==> src/rtl/ex_muldiv_if.sv <==
// Valid/ready bundle between the execute stage and the mul/div unit.
// The master side is the execute stage; the slave side is the unit.
interface ex_muldiv_if #(
  parameter int XLEN  = 32,
  parameter int TAG_W = 5
);
  logic             in_valid;
  logic             in_ready;
  logic [2:0]       in_op;
  logic [XLEN-1:0]  in_a;
  logic [XLEN-1:0]  in_b;
  logic [TAG_W-1:0] in_tag;
  logic             hold;
  logic             flush;
  logic             out_valid;
  logic             out_ready;
  logic [XLEN-1:0]  out_result;
  logic [TAG_W-1:0] out_tag;
  logic             busy;

  modport master (
    output in_valid, in_op, in_a, in_b, in_tag,
    output hold, flush, out_ready,
    input  in_ready, out_valid, out_result,
    input  out_tag, busy
  );

  modport slave (
    input  in_valid, in_op, in_a, in_b, in_tag,
    input  hold, flush, out_ready,
    output in_ready, out_valid, out_result,
    output out_tag, busy
  );
endinterface

==> src/rtl/ex_muldiv_unit.sv <==
// RV32M/RV64M multi-cycle multiply/divide unit for the execute stage.
// MULDIV_EARLY_OUT_EN: short-cut divides whose quotient is zero.
module ex_muldiv_unit #(
  parameter int XLEN        = 32,
  parameter int MUL_LATENCY = 4,
  parameter int TAG_W       = 5
) (
  input  logic        clock,
  input  logic        reset,
  ex_muldiv_if.slave  io
);

`ifdef MULDIV_EARLY_OUT_EN
  localparam bit EARLY = 1'b1;
`else
  localparam bit EARLY = 1'b0;
`endif

  localparam int CW = $clog2(XLEN);
  localparam int MCNT =
    (MUL_LATENCY > 1) ? MUL_LATENCY - 2 : 0;

  typedef enum logic [2:0] {
    S_IDLE, S_MUL, S_DIV, S_FIX, S_DONE
  } state_e;

  state_e           state_q, state_d;
  logic [CW-1:0]    cnt_q, cnt_d;
  logic [XLEN-1:0]  a_q, a_d;
  logic [XLEN-1:0]  b_q, b_d;
  logic [2:0]       op_q, op_d;
  logic [TAG_W-1:0] tag_q, tag_d;
  logic [XLEN-1:0]  rem_q, rem_d;
  logic [XLEN-1:0]  dvd_q, dvd_d;
  logic             qneg_q, qneg_d;
  logic             rneg_q, rneg_d;
  logic [XLEN-1:0]  res_q, res_d;

  logic idle;
  assign idle = (state_q == S_IDLE);

  assign io.in_ready   = idle && !io.hold;
  assign io.busy       = !idle;
  assign io.out_valid  = (state_q == S_DONE);
  assign io.out_result = res_q;
  assign io.out_tag    = tag_q;

  // With MUL_LATENCY=1 the product is taken straight from the inputs.
  logic [XLEN-1:0]   ma, mb;
  logic [2:0]        mop;
  logic              sa, sb;
  logic [2*XLEN-1:0] xa, xb, prod;
  logic [XLEN-1:0]   mul_res;

  always_comb begin
    ma  = idle ? io.in_a  : a_q;
    mb  = idle ? io.in_b  : b_q;
    mop = idle ? io.in_op : op_q;
    sa  = (mop == 3'd1) || (mop == 3'd2);
    sb  = (mop == 3'd1);
    xa  = {{XLEN{sa & ma[XLEN-1]}}, ma};
    xb  = {{XLEN{sb & mb[XLEN-1]}}, mb};
    prod = xa * xb;
    mul_res = (mop == 3'd0) ? prod[XLEN-1:0]
                            : prod[2*XLEN-1:XLEN];
  end

  logic            dsgn, a_neg, b_neg;
  logic            b_zero, ovf, is_rem;
  logic [XLEN-1:0] a_mag, b_mag, spec_res;

  always_comb begin
    dsgn   = !io.in_op[0];
    is_rem = io.in_op[1];
    a_neg  = dsgn & io.in_a[XLEN-1];
    b_neg  = dsgn & io.in_b[XLEN-1];
    a_mag  = a_neg ? -io.in_a : io.in_a;
    b_mag  = b_neg ? -io.in_b : io.in_b;
    b_zero = (io.in_b == '0);
    ovf    = dsgn
          && (io.in_a == {1'b1, {(XLEN-1){1'b0}}})
          && (io.in_b == '1);
    if (b_zero)
      spec_res = is_rem ? io.in_a : '1;
    else
      spec_res = is_rem ? '0 : io.in_a;
  end

  // One restoring step: shift in the next dividend bit, trial-subtract.
  logic [XLEN-1:0] s_rem, s_dvd, s_b;
  logic [XLEN:0]   trial;
  logic            ge;
  logic [XLEN-1:0] nrem, ndvd;

  always_comb begin
    s_rem = idle ? '0    : rem_q;
    s_dvd = idle ? a_mag : dvd_q;
    s_b   = idle ? b_mag : b_q;
    trial = {s_rem, s_dvd[XLEN-1]};
    ge    = (trial >= {1'b0, s_b});
    nrem  = ge ? (trial[XLEN-1:0] - s_b)
               : trial[XLEN-1:0];
    ndvd  = {s_dvd[XLEN-2:0], ge};
  end

  logic [XLEN-1:0] fix_q, fix_r;
  assign fix_q = qneg_q ? -dvd_q : dvd_q;
  assign fix_r = rneg_q ? -rem_q : rem_q;

  always_comb begin
    state_d = state_q;
    cnt_d   = cnt_q;
    a_d     = a_q;
    b_d     = b_q;
    op_d    = op_q;
    tag_d   = tag_q;
    rem_d   = rem_q;
    dvd_d   = dvd_q;
    qneg_d  = qneg_q;
    rneg_d  = rneg_q;
    res_d   = res_q;
    if (!io.hold) begin
      if (io.flush) begin
        state_d = S_IDLE;
      end else begin
        unique case (state_q)
          S_IDLE: if (io.in_valid) begin
            a_d   = io.in_a;
            b_d   = io.in_b;
            op_d  = io.in_op;
            tag_d = io.in_tag;
            if (!io.in_op[2]) begin
              if (MUL_LATENCY == 1) begin
                state_d = S_DONE;
                res_d   = mul_res;
              end else begin
                state_d = S_MUL;
                cnt_d   = CW'(MCNT);
              end
            end else if (b_zero || ovf) begin
              state_d = S_DONE;
              res_d   = spec_res;
            end else if (EARLY && !dsgn &&
                         io.in_a < io.in_b) begin
              state_d = S_DONE;
              res_d   = is_rem ? io.in_a : '0;
            end else begin
              b_d    = b_mag;
              qneg_d = a_neg ^ b_neg;
              rneg_d = a_neg;
              if (EARLY && dsgn && a_mag < b_mag) begin
                state_d = S_FIX;
                dvd_d   = '0;
                rem_d   = a_mag;
              end else begin
                state_d = S_DIV;
                cnt_d   = CW'(XLEN - 2);
                dvd_d   = ndvd;
                rem_d   = nrem;
              end
            end
          end
          S_MUL: begin
            if (cnt_q == '0) begin
              state_d = S_DONE;
              res_d   = mul_res;
            end else begin
              cnt_d = cnt_q - 1'b1;
            end
          end
          S_DIV: begin
            dvd_d = ndvd;
            rem_d = nrem;
            if (cnt_q == '0)
              state_d = S_FIX;
            else
              cnt_d = cnt_q - 1'b1;
          end
          S_FIX: begin
            res_d   = op_q[1] ? fix_r : fix_q;
            state_d = S_DONE;
          end
          S_DONE: if (io.out_ready) state_d = S_IDLE;
          default: state_d = S_IDLE;
        endcase
      end
    end
  end

  always_ff @(posedge clock) begin
    if (reset) begin
      state_q <= S_IDLE;
      cnt_q   <= '0;
      a_q     <= '0;
      b_q     <= '0;
      op_q    <= '0;
      tag_q   <= '0;
      rem_q   <= '0;
      dvd_q   <= '0;
      qneg_q  <= 1'b0;
      rneg_q  <= 1'b0;
      res_q   <= '0;
    end else begin
      state_q <= state_d;
      cnt_q   <= cnt_d;
      a_q     <= a_d;
      b_q     <= b_d;
      op_q    <= op_d;
      tag_q   <= tag_d;
      rem_q   <= rem_d;
      dvd_q   <= dvd_d;
      qneg_q  <= qneg_d;
      rneg_q  <= rneg_d;
      res_q   <= res_d;
    end
  end

endmodule

==> src/flat_wrapper.sv <==
// flat-port wrapper written by rule: the top's interface ports become plain ports
module ex_muldiv_unit_flat 
#(
  parameter int XLEN        = 32,
  parameter int MUL_LATENCY = 4,
  parameter int TAG_W       = 5
)
  (clock, reset, io_in_valid, io_in_op, io_in_a, io_in_b, io_in_tag, io_hold, io_flush, io_out_ready, io_in_ready, io_out_valid, io_out_result, io_out_tag, io_busy);
  ex_muldiv_if #(.XLEN(XLEN), .TAG_W(TAG_W)) io_i ();
  input  logic clock;
  input  logic reset;
  input wire logic [$bits(io_i.in_valid)-1:0] io_in_valid;
  input wire logic [$bits(io_i.in_op)-1:0] io_in_op;
  input wire logic [$bits(io_i.in_a)-1:0] io_in_a;
  input wire logic [$bits(io_i.in_b)-1:0] io_in_b;
  input wire logic [$bits(io_i.in_tag)-1:0] io_in_tag;
  input wire logic [$bits(io_i.hold)-1:0] io_hold;
  input wire logic [$bits(io_i.flush)-1:0] io_flush;
  input wire logic [$bits(io_i.out_ready)-1:0] io_out_ready;
  output wire logic [$bits(io_i.in_ready)-1:0] io_in_ready;
  output wire logic [$bits(io_i.out_valid)-1:0] io_out_valid;
  output wire logic [$bits(io_i.out_result)-1:0] io_out_result;
  output wire logic [$bits(io_i.out_tag)-1:0] io_out_tag;
  output wire logic [$bits(io_i.busy)-1:0] io_busy;
  assign io_i.in_valid = io_in_valid;
  assign io_i.in_op = io_in_op;
  assign io_i.in_a = io_in_a;
  assign io_i.in_b = io_in_b;
  assign io_i.in_tag = io_in_tag;
  assign io_i.hold = io_hold;
  assign io_i.flush = io_flush;
  assign io_i.out_ready = io_out_ready;
  assign io_in_ready = io_i.in_ready;
  assign io_out_valid = io_i.out_valid;
  assign io_out_result = io_i.out_result;
  assign io_out_tag = io_i.out_tag;
  assign io_busy = io_i.busy;
  ex_muldiv_unit #(.XLEN(XLEN), .MUL_LATENCY(MUL_LATENCY), .TAG_W(TAG_W)) u_core (.clock(clock), .reset(reset), .io(io_i));
endmodule
==> config.mk <==
export PLATFORM = asap7
export DESIGN_NAME = ex_muldiv_unit_flat
export DESIGN_NICKNAME = d
export VERILOG_FILES = /design/src/rtl/ex_muldiv_if.sv /design/src/rtl/ex_muldiv_unit.sv /design/src/flat_wrapper.sv
export SDC_FILE = /design/constraint.sdc
export NUM_CORES = 2
export LEC_CHECK = 0
export ABC_CLOCK_PERIOD_IN_PS = 3420
export BUFFER_PORTS_ARGS = -buffer_cell BUFx3_ASAP7_75t_R
export CAP_MARGIN = 20
export CORE_MARGIN = 1
export CORE_UTILIZATION = 40
export CORNER = WC
export CTS_BUF_LIST = BUFx4_ASAP7_75t_R BUFx8_ASAP7_75t_R
export CTS_CLUSTER_SIZE = 25
export DETAILED_ROUTE_END_ITERATION = 7
export GPL_TIMING_DRIVEN = 0
export SETUP_SLACK_MARGIN = 40.0
export SYNTH_ARGS = -nofsm -noshare
export SYNTH_HDL_FRONTEND = slang
export SYNTH_SLANG_ARGS = --single-unit
==> constraint.sdc <==
# times in ps, capacitances in fF
create_clock -name clock -period 3420 [get_ports clock]
set_input_delay 684 -clock clock [delete_from_list [all_inputs] [get_ports clock]]
set_output_delay 684 -clock clock [all_outputs]
set_load 3 [all_outputs]
==> asap7_excerpts/config.mk <==
# Excerpt of asap7/config.mk
# A value set with ?= is a default, which the design's own settings replace.
export DONT_USE_CELLS          = *x1p*_ASAP7* *xp*_ASAP7*
export DONT_USE_CELLS          += SDF* ICG*
export IO_PLACER_H             ?= M4
export IO_PLACER_V             ?= M5
export MIN_ROUTING_LAYER       ?= M2
export MIN_CLK_ROUTING_LAYER   ?= M4
export MAX_ROUTING_LAYER       ?= M7
==> asap7_excerpts/tech.lef <==
# Excerpt of asap7/lef/asap7_tech_1x_201209.lef
LAYER M1
  TYPE ROUTING ;
  DIRECTION VERTICAL ;
  PITCH 0.036 ;
  WIDTH 0.018 ;
END M1
LAYER M2
  TYPE ROUTING ;
  DIRECTION HORIZONTAL ;
  WIDTH 0.018 ;
  PITCH 0.045 0.036 ;
END M2
LAYER M3
  TYPE ROUTING ;
  DIRECTION VERTICAL ;
  PITCH 0.036 ;
  WIDTH 0.018 ;
END M3
LAYER M4
  TYPE ROUTING ;
  DIRECTION HORIZONTAL ;
  PITCH 0.048 ;
  WIDTH 0.024 ;
END M4
LAYER M5
  TYPE ROUTING ;
  DIRECTION VERTICAL ;
  PITCH 0.048 ;
  WIDTH 0.024 ;
END M5
LAYER M6
  TYPE ROUTING ;
  DIRECTION HORIZONTAL ;
  PITCH 0.064 ;
  WIDTH 0.032 ;
END M6
LAYER M7
  TYPE ROUTING ;
  DIRECTION VERTICAL ;
  PITCH 0.064 ;
  WIDTH 0.032 ;
  TYPE ROUTING ;
  DIRECTION VERTICAL ;
END M7
# Excerpt of asap7/lef/asap7sc7p5t_28_R_1x_220121a.lef
SITE asap7sc7p5t
  CLASS CORE ;
  SIZE 0.054 BY 0.270 ;
END asap7sc7p5t
==> asap7_excerpts/setRC.tcl <==
# Excerpt of asap7/setRC.tcl
# kohm/um and fF/um, for estimates until the routed wires are extracted.
set_layer_rc -layer M2 -resistance 4.62311E-02 -capacitance 1.84542E-01
set_layer_rc -layer M3 -resistance 3.63251E-02 -capacitance 1.53955E-01
set_layer_rc -layer M4 -resistance 2.03083E-02 -capacitance 1.89434E-01
set_layer_rc -layer M5 -resistance 1.93005E-02 -capacitance 1.71593E-01
set_layer_rc -layer M6 -resistance 1.18619E-02 -capacitance 1.76146E-01
set_layer_rc -layer M7 -resistance 1.25311E-02 -capacitance 1.47030E-01
set_wire_rc -signal -resistance 3.23151E-02 -capacitance 1.73323E-01
set_wire_rc -clock -resistance 5.13971E-02 -capacitance 1.44549E-01
==> asap7_excerpts/cells.lib <==
/* Excerpt of the cell library that the flow read, with its values unchanged. It holds, for a
   selection of cell families, the type with the most total area after synthesis. It also covers
   part of the worst setup path after synthesis. Some of that path's arcs have their delay table,
   with only the index points near the path's slews and loads. Where several tables fit an arc's
   edges, the slowest sets its delay; tables that set no delay on this path are left out. All files
   have the units and conditions of the first. Everything else is left out. */
/* asap7/lib/NLDM/asap7sc7p5t_AO_RVT_SS_nldm_211120.lib.gz */
library (asap7sc7p5t_AO_RVT_SS_nldm_211120) {
  delay_model : table_lookup;
  capacitive_load_unit (1,ff);
  leakage_power_unit : "1pW";
  time_unit : "1ps";
  voltage_unit : "1V";
  nom_temperature : 100;
  nom_voltage : 0.63;
  operating_conditions (PVT_0P63V_100C) {
    process : 1;
    temperature : 100;
    voltage : 0.63;
  }
  lu_table_template (delay_template_7x7_x1) {
    variable_1 : input_net_transition;
    variable_2 : total_output_net_capacitance;
  }
  cell (AO21x1_ASAP7_75t_R) {
    area : 0.08748;
    pin (Y) {
      direction : output;
      function : "(A1 * A2) + (B)";
      max_capacitance : 46.08;
      timing () {
        related_pin : "B";
        timing_sense : positive_unate;
        timing_type : combinational;
        when : "(!A1 * A2)";
        cell_fall (delay_template_7x7_x1) {
          index_1 ("10, 20");
          index_2 ("0.72, 1.44, 2.88");
          values ( \
            "32.5565, 37.1781, 45.1118", \
            "34.9007, 39.5338, 47.4676" \
          );
        }
      }
    }
    pin (A1) {
      direction : input;
      capacitance : 0.514506;
    }
    pin (A2) {
      direction : input;
      capacitance : 0.528252;
    }
    pin (B) {
      direction : input;
      capacitance : 0.529141;
    }
  }
}
/* asap7/lib/NLDM/asap7sc7p5t_INVBUF_RVT_SS_nldm_220122.lib.gz */
library (asap7sc7p5t_INVBUF_RVT_SS_nldm_211120) {
  lu_table_template (delay_template_7x7_x1) {
    variable_1 : input_net_transition;
    variable_2 : total_output_net_capacitance;
  }
  cell (INVx1_ASAP7_75t_R) {
    area : 0.04374;
    leakage_power () {
      value : 707.158;
    }
    pin (Y) {
      direction : output;
      function : "!A";
      max_capacitance : 46.08;
      timing () {
        related_pin : "A";
        timing_sense : negative_unate;
        timing_type : combinational;
        cell_rise (delay_template_7x7_x1) {
          index_1 ("20, 40, 80");
          index_2 ("1.44, 2.88, 5.76");
          values ( \
            "20.0288, 29.3156, 47.7034", \
            "26.8262, 36.9058, 55.3468", \
            "36.0015, 49.924, 70.5385" \
          );
        }
      }
    }
    pin (A) {
      direction : input;
      capacitance : 0.578766;
    }
  }
}
/* asap7/lib/NLDM/asap7sc7p5t_OA_RVT_SS_nldm_211120.lib.gz */
library (asap7sc7p5t_OA_RVT_SS_nldm_211120) {
  lu_table_template (delay_template_7x7_x1) {
    variable_1 : input_net_transition;
    variable_2 : total_output_net_capacitance;
  }
  cell (OA211x2_ASAP7_75t_R) {
    area : 0.11664;
    pin (Y) {
      direction : output;
      function : "(A1 * B * C) + (A2 * B * C)";
      max_capacitance : 92.16;
      timing () {
        related_pin : "B";
        timing_sense : positive_unate;
        timing_type : combinational;
        when : "(A1 * A2 * C)";
        cell_fall (delay_template_7x7_x1) {
          index_1 ("10, 20");
          index_2 ("1.44, 2.88, 5.76");
          values ( \
            "54.3689, 60.5942, 70.3764", \
            "57.5715, 63.7942, 73.5612" \
          );
        }
      }
    }
    pin (A1) {
      direction : input;
      capacitance : 0.452518;
    }
    pin (A2) {
      direction : input;
      capacitance : 0.481403;
    }
    pin (B) {
      direction : input;
      capacitance : 0.364942;
    }
    pin (C) {
      direction : input;
      capacitance : 0.375156;
    }
  }
}
/* asap7/lib/NLDM/asap7sc7p5t_SIMPLE_RVT_SS_nldm_211120.lib.gz */
library (asap7sc7p5t_SIMPLE_RVT_SS_nldm_211120) {
  lu_table_template (delay_template_7x7_x1) {
    variable_1 : input_net_transition;
    variable_2 : total_output_net_capacitance;
  }
  cell (AND2x2_ASAP7_75t_R) {
    area : 0.08748;
    leakage_power () {
      value : 2258.46;
    }
    pin (Y) {
      direction : output;
      function : "(A * B)";
      max_capacitance : 92.16;
      timing () {
        related_pin : "A";
        timing_sense : positive_unate;
        timing_type : combinational;
        cell_fall (delay_template_7x7_x1) {
          index_1 ("20, 40, 80");
          index_2 ("1.44, 2.88");
          values ( \
            "34.9035, 39.6551", \
            "42.3114, 47.0452", \
            "54.4402, 59.4088" \
          );
        }
      }
    }
    pin (A) {
      direction : input;
      capacitance : 0.447496;
    }
    pin (B) {
      direction : input;
      capacitance : 0.490388;
    }
  }
  cell (FAx1_ASAP7_75t_R) {
    area : 0.20412;
    leakage_power () {
      value : 2874.07;
    }
    pin (CON) {
      direction : output;
      function : "(!A * !B) + (!A * !CI) + (!B * !CI)";
      max_capacitance : 46.08;
    }
    pin (SN) {
      direction : output;
      function : "(A * B * !CI) + (A * !B * CI) + (!A * B * CI) + (!A * !B * !CI)";
      max_capacitance : 46.08;
      timing () {
        related_pin : "A";
        timing_sense : non_unate;
        timing_type : combinational;
        cell_fall (delay_template_7x7_x1) {
          index_1 ("10, 20, 40");
          index_2 ("2.88, 5.76");
          values ( \
            "124.82, 211.889", \
            "127.957, 214.757", \
            "133.214, 220.498" \
          );
        }
      }
    }
    pin (A) {
      direction : input;
      capacitance : 1.68142;
    }
    pin (B) {
      direction : input;
      capacitance : 1.83977;
    }
    pin (CI) {
      direction : input;
      capacitance : 1.3961;
    }
  }
  cell (OR3x1_ASAP7_75t_R) {
    area : 0.08748;
    pin (Y) {
      direction : output;
      function : "(A) + (B) + (C)";
      max_capacitance : 46.08;
      timing () {
        related_pin : "B";
        timing_sense : positive_unate;
        timing_type : combinational;
        cell_fall (delay_template_7x7_x1) {
          index_1 ("10, 20");
          index_2 ("0.72, 1.44, 2.88");
          values ( \
            "43.5176, 49.032, 58.0555", \
            "45.6194, 51.1394, 60.1678" \
          );
        }
      }
    }
    pin (A) {
      direction : input;
      capacitance : 0.549179;
    }
    pin (B) {
      direction : input;
      capacitance : 0.510903;
    }
    pin (C) {
      direction : input;
      capacitance : 0.511424;
    }
  }
}
# Use of the excerpt's cells after synthesis
[synth_cells_by_type] cell_type="FAx1" n=1026 area_um2=209.427
[synth_cells_by_type] cell_type="AND2x2" n=1008 area_um2=88.180
[synth_cells_by_type] cell_type="INVx1" n=1874 area_um2=81.969
[synth_cells_by_type] cell_type="AO21x1" n=302 area_um2=26.419
[synth_cells_by_type] cell_type="OA211x2" n=180 area_um2=20.995
[synth_cells_by_type] cell_type="OR3x1" n=120 area_um2=10.498
[synth_cells_by_type] cell_type="other types (34)" n=2853 area_um2=344.190
[synth_cells_by_type] cell_type="total" n=7363 area_um2=781.678

# Cell delays on the worst setup path before layout
# No wires, ideal clock.
[synth_launch] path_type="input to register" port_arrival_ps=684.0
[synth_path_arcs] cell_type="BUFx2" arc="A -> Y" edges="fall -> fall" input_transition_ps=0.0 output_load_fF=4.74 arc_delay_ps=35.8
[synth_path_arcs] cell_type="AND2x2" arc="A -> Y" edges="fall -> fall" input_transition_ps=30.7 output_load_fF=0.53 arc_delay_ps=35.9
[synth_path_arcs] cell_type="AO21x1" arc="B -> Y" edges="fall -> fall" input_transition_ps=11.4 output_load_fF=0.51 arc_delay_ps=31.5
[synth_path_arcs] cell_type="BUFx2" arc="A -> Y" edges="fall -> fall" input_transition_ps=13.6 output_load_fF=5.50 arc_delay_ps=42.5
[synth_path_arcs] cell_type="BUFx2" arc="A -> Y" edges="fall -> fall" input_transition_ps=34.3 output_load_fF=6.65 arc_delay_ps=52.7
[synth_path_arcs] cell_type="NAND2x1" arc="A -> Y" edges="fall -> rise" input_transition_ps=39.9 output_load_fF=1.84 arc_delay_ps=35.2
[synth_path_arcs] cell_type="FAx1" arc="B -> SN" edges="rise -> fall" input_transition_ps=41.6 output_load_fF=1.84 arc_delay_ps=101.6
[synth_path_arcs] cell_type="FAx1" arc="B -> CON" edges="fall -> rise" input_transition_ps=69.5 output_load_fF=0.58 arc_delay_ps=47.5
[synth_path_arcs] cell_type="FAx1" arc="CON -> SN" edges="rise -> fall" input_transition_ps=61.6 output_load_fF=0.58 arc_delay_ps=26.9
[synth_path_arcs] cell_type="INVx1" arc="A -> Y" edges="fall -> rise" input_transition_ps=44.5 output_load_fF=1.68 arc_delay_ps=29.6
[synth_path_arcs] cell_type="FAx1" arc="A -> SN" edges="rise -> fall" input_transition_ps=35.6 output_load_fF=4.43 arc_delay_ps=179.0
[synth_path_arcs] cell_type="MAJx2" arc="A -> Y" edges="fall -> fall" input_transition_ps=136.8 output_load_fF=0.89 arc_delay_ps=68.7
[synth_path_arcs] cell_type="[... 16 more ...]"
[synth_path_arcs] cell_type="AO21x1" arc="A2 -> Y" edges="fall -> fall" input_transition_ps=17.9 output_load_fF=1.20 arc_delay_ps=35.1
[synth_path_arcs] cell_type="AOI211x1" arc="A1 -> Y" edges="fall -> rise" input_transition_ps=19.9 output_load_fF=1.83 arc_delay_ps=33.8
[synth_path_arcs] cell_type="OAI21x1" arc="A2 -> Y" edges="rise -> fall" input_transition_ps=53.9 output_load_fF=1.02 arc_delay_ps=22.6
[synth_path_arcs] cell_type="AO21x1" arc="A2 -> Y" edges="fall -> fall" input_transition_ps=24.2 output_load_fF=0.94 arc_delay_ps=35.3
[synth_path_arcs] cell_type="AO21x1" arc="A1 -> Y" edges="fall -> fall" input_transition_ps=17.4 output_load_fF=1.96 arc_delay_ps=40.7
[synth_path_arcs] cell_type="OR3x1" arc="A -> Y" edges="fall -> fall" input_transition_ps=27.1 output_load_fF=1.63 arc_delay_ps=51.9
[synth_path_arcs] cell_type="OA21x2" arc="A2 -> Y" edges="fall -> fall" input_transition_ps=28.0 output_load_fF=0.77 arc_delay_ps=40.3
[synth_path_arcs] cell_type="XNOR2x2" arc="B -> Y" edges="fall -> fall" input_transition_ps=14.6 output_load_fF=0.54 arc_delay_ps=38.7
[synth_path_arcs] cell_type="OA21x2" arc="A2 -> Y" edges="fall -> fall" input_transition_ps=14.5 output_load_fF=0.51 arc_delay_ps=35.3
[synth_path_arcs] cell_type="OR3x1" arc="B -> Y" edges="fall -> fall" input_transition_ps=13.4 output_load_fF=0.36 arc_delay_ps=41.5
[synth_path_arcs] cell_type="OA211x2" arc="B -> Y" edges="fall -> fall" input_transition_ps=15.3 output_load_fF=0.51 arc_delay_ps=52.0
[synth_path_arcs] cell_type="BUFx2" arc="A -> Y" edges="fall -> fall" input_transition_ps=19.7 output_load_fF=0.52 arc_delay_ps=29.9
[synth_capture] arrival_time_ps=2638.2 t_required_ps=3411.5 path_slack_ps=773.3

==> impl_metrics.toml <==
[run_status]
status = "finished, final reports clean"

[timing]
relSlewSlack = 0.09029
finalHoldViolCount = 0
setup_viol = 0
fin_crit_ps = 3013
worst_pin_slew_ps = 291.1
slew_viol_final = 0
hold-worst-slack_ps = 93.86
fin_setup_tns_ps = 0
fin_crit_sh = 0.8811
clock_skew_ps = 8.971
rsz0062_at_grt = "no"
fmax_mhz = 331.9
setup_ws_ps = 406.7

[placement]
dpl.hpwl_mm = 21.85
io_buffers = 106
gp_congestion = 0.6534
place_ws_ps = 459.6

[cts]
post-cts-setup-buffers = 0
cts_sinks = 178
cts_tree = "done"
cts.clk_slew.worst_paths_ps = 32
clk_path_buf_depth = 2
cts_buffers = 17
htree_levels = 4
cts_root_buf = "BUFx8"
cts_resized = 0
hold_buffers = 0
clk_latency_ps = 104

[min_path]
hold_path.class = "register to register"
whs_path_depth = 1

[critical_path]
slowest_stage = "FAx1"
crit_arrival_ps = 3112
critPathTopFamily = "adder cells"
path_depth = 46
slowest_delay_ps = 221
path_class = "register to register"
crit_path_end_kind = "register"
path_buf_inv = 14
cp.required_ps = 3519
crit_fanout = 10
startpoint_type = "register"
reg2reg_depth = 46
critPathMostFrequentCell = "BUFx2"

[synth]
synthArstFlopShare = 0
ys_ff_latch = 178
synth_area_leaders = "FAx1 (27%), AND2x2 (11%), INVx1 (10%)"
yosysWarnings = 1
netlist_instances = 7363
synthesis.area_um2 = 781.7
yosysTopAreaCell = "FAx1"
synth_ff_type = "DFFHQNx1"
netlist.area_leader.share = 0.2679
syn-num-nets = 8467
ys_seq_area_frac = 0.06640
avgSynthCellArea_um2 = 0.1062
ys_types = 40

[die]
rows = 163
die_h_um = 46.21
die-area_um2 = 2135
initial_core_util = 0.4021
io_pins = 118
core_area_um2 = 1944
die_x_um = 46.21

[detailed_routing]
drtPass1Iterations = 4
routedWlPerCell_um = 3.289
drt_iter0_markers = 1402
via_count = 61820
drcViolationCount = 0
routed_wl_mm = 26.01
vias_per_cell = 7.816
ant_nets = 0

[final_layout]
layout-drive-gt1-share = 0.3893
final_util = 0.4161
n_antenna_cell = 0
nFillCells = 10340
area_delta_synth_final_pct = 3.494
layout.nets = 8592

[global_route]
grt_pass1_wl_mm = 36.68
grt_pass1_vias = 56310
grtUsageTotal = 0.1444
grt_start_max_net_pins = 19
grt-ovfl-total = 0

[job]
max_cap_viol_count = 0
==> per-layer routing <==
layer | vias to the layer above | global-route usage | wire length, µm
M1 | 19800 | - | -
M2 | 36090 | 0.3117 | 8083
M3 | 5353 | 0.2944 | 12660
M4 | 559 | 0.06547 | 4288
M5 | 18 | 0.03250 | 926
M6 | 2 | 0.001404 | 43
M7 | - | 0.0004887 | 9
==> per-stage QoR <==
step,std cells,area [µm²]
after floorplan,7363,781.7
after global placement,7877,802.8
after detailed placement,7877,802.8
after CTS,7909,809.0
after global routing,7909,809.0
final,7909,809.0
==> layout by cell type, fill, tap and decap left out, drive strengths merged, types with 87 or more instances in the layout <==
master  count
XOR2      204
BUF       652
AND2     1008
MAJ       138
AO21      302
AND3      138
NAND2     465
DFFHQN    178
OA21      230
FA       1026
XNOR2     375
OR3       120
OA211     180
NOR2      194
OR2        87
INV      1881
==> sequential cells by signal (all words and copies together) (netlist names) <==
signal	flops
u_core.io.out_result	32
u_core.io.out_tag	5
u_core.cnt_q	5
u_core.dvd_q	32
u_core.op_q	3
u_core.a_q	32
u_core.rem_q	32
u_core.state_q	3
u_core.b_q	32
u_core.rneg_q	1
u_core.qneg_q	1
==> synth_stat cells (120+ instances only) <==
cell type,number
XNOR2x2,375
AND2x2,1008
OA211x2,180
NAND2x1,465
FAx1,1026
DFFHQNx1,178
NOR2x1,194
OA21x2,230
INVx1,1874
MAJx2,138
AO21x1,302
AND3x1,138
OR3x1,120
XOR2x2,204
BUFx2,523
==> worst paths after layout <==
kind	start	end	slack, ps
max	u_core.state_q[1]	u_core.io.out_result[24]	407
min	u_core.io.out_result[29]	u_core.io.out_result[29]	94
max reg2reg	u_core.state_q[1]	u_core.io.out_result[24]	407
min reg2reg	u_core.io.out_result[29]	u_core.io.out_result[29]	94
==> logic make-up after synthesis <==
logic type / share of synthesized area
buffers and inverters: 0.1542
adders and majority gates: 0.2911
and+or+nand+nor: 0.2415
AOI/OAI and AO/OA: 0.1280
xor gates and xnor gates: 0.1188
DFF: 0.06640
==> worst reg2reg max path: cells and delay by family, from the launching register on <==
family | cells | stage delay (ps)
fa+ha+maj | 10 | 994
buf+inv | 14 | 858
compound gates | 13 | 622
simple gates | 6 | 274
xor+xnor | 3 | 155
flops | 1 | 106
==> final cells by class <==
type                    count  area [µm²]  area share
well taps                 408       11.90     0.01471
repair buffers            106       9.273     0.01146
clock buffers              18       3.149    0.003893
flip-flops and latches    178       51.90     0.06416
multi-input cells        4783       609.2      0.7531
inverters                1874       81.97      0.1013
plain buffers             528       38.59     0.04771
clock inverters            14       2.989    0.003695
Power is left out: the tool's default activity adds up to more than one toggle a clock period on the data nets, which glitch-free logic cannot reach.
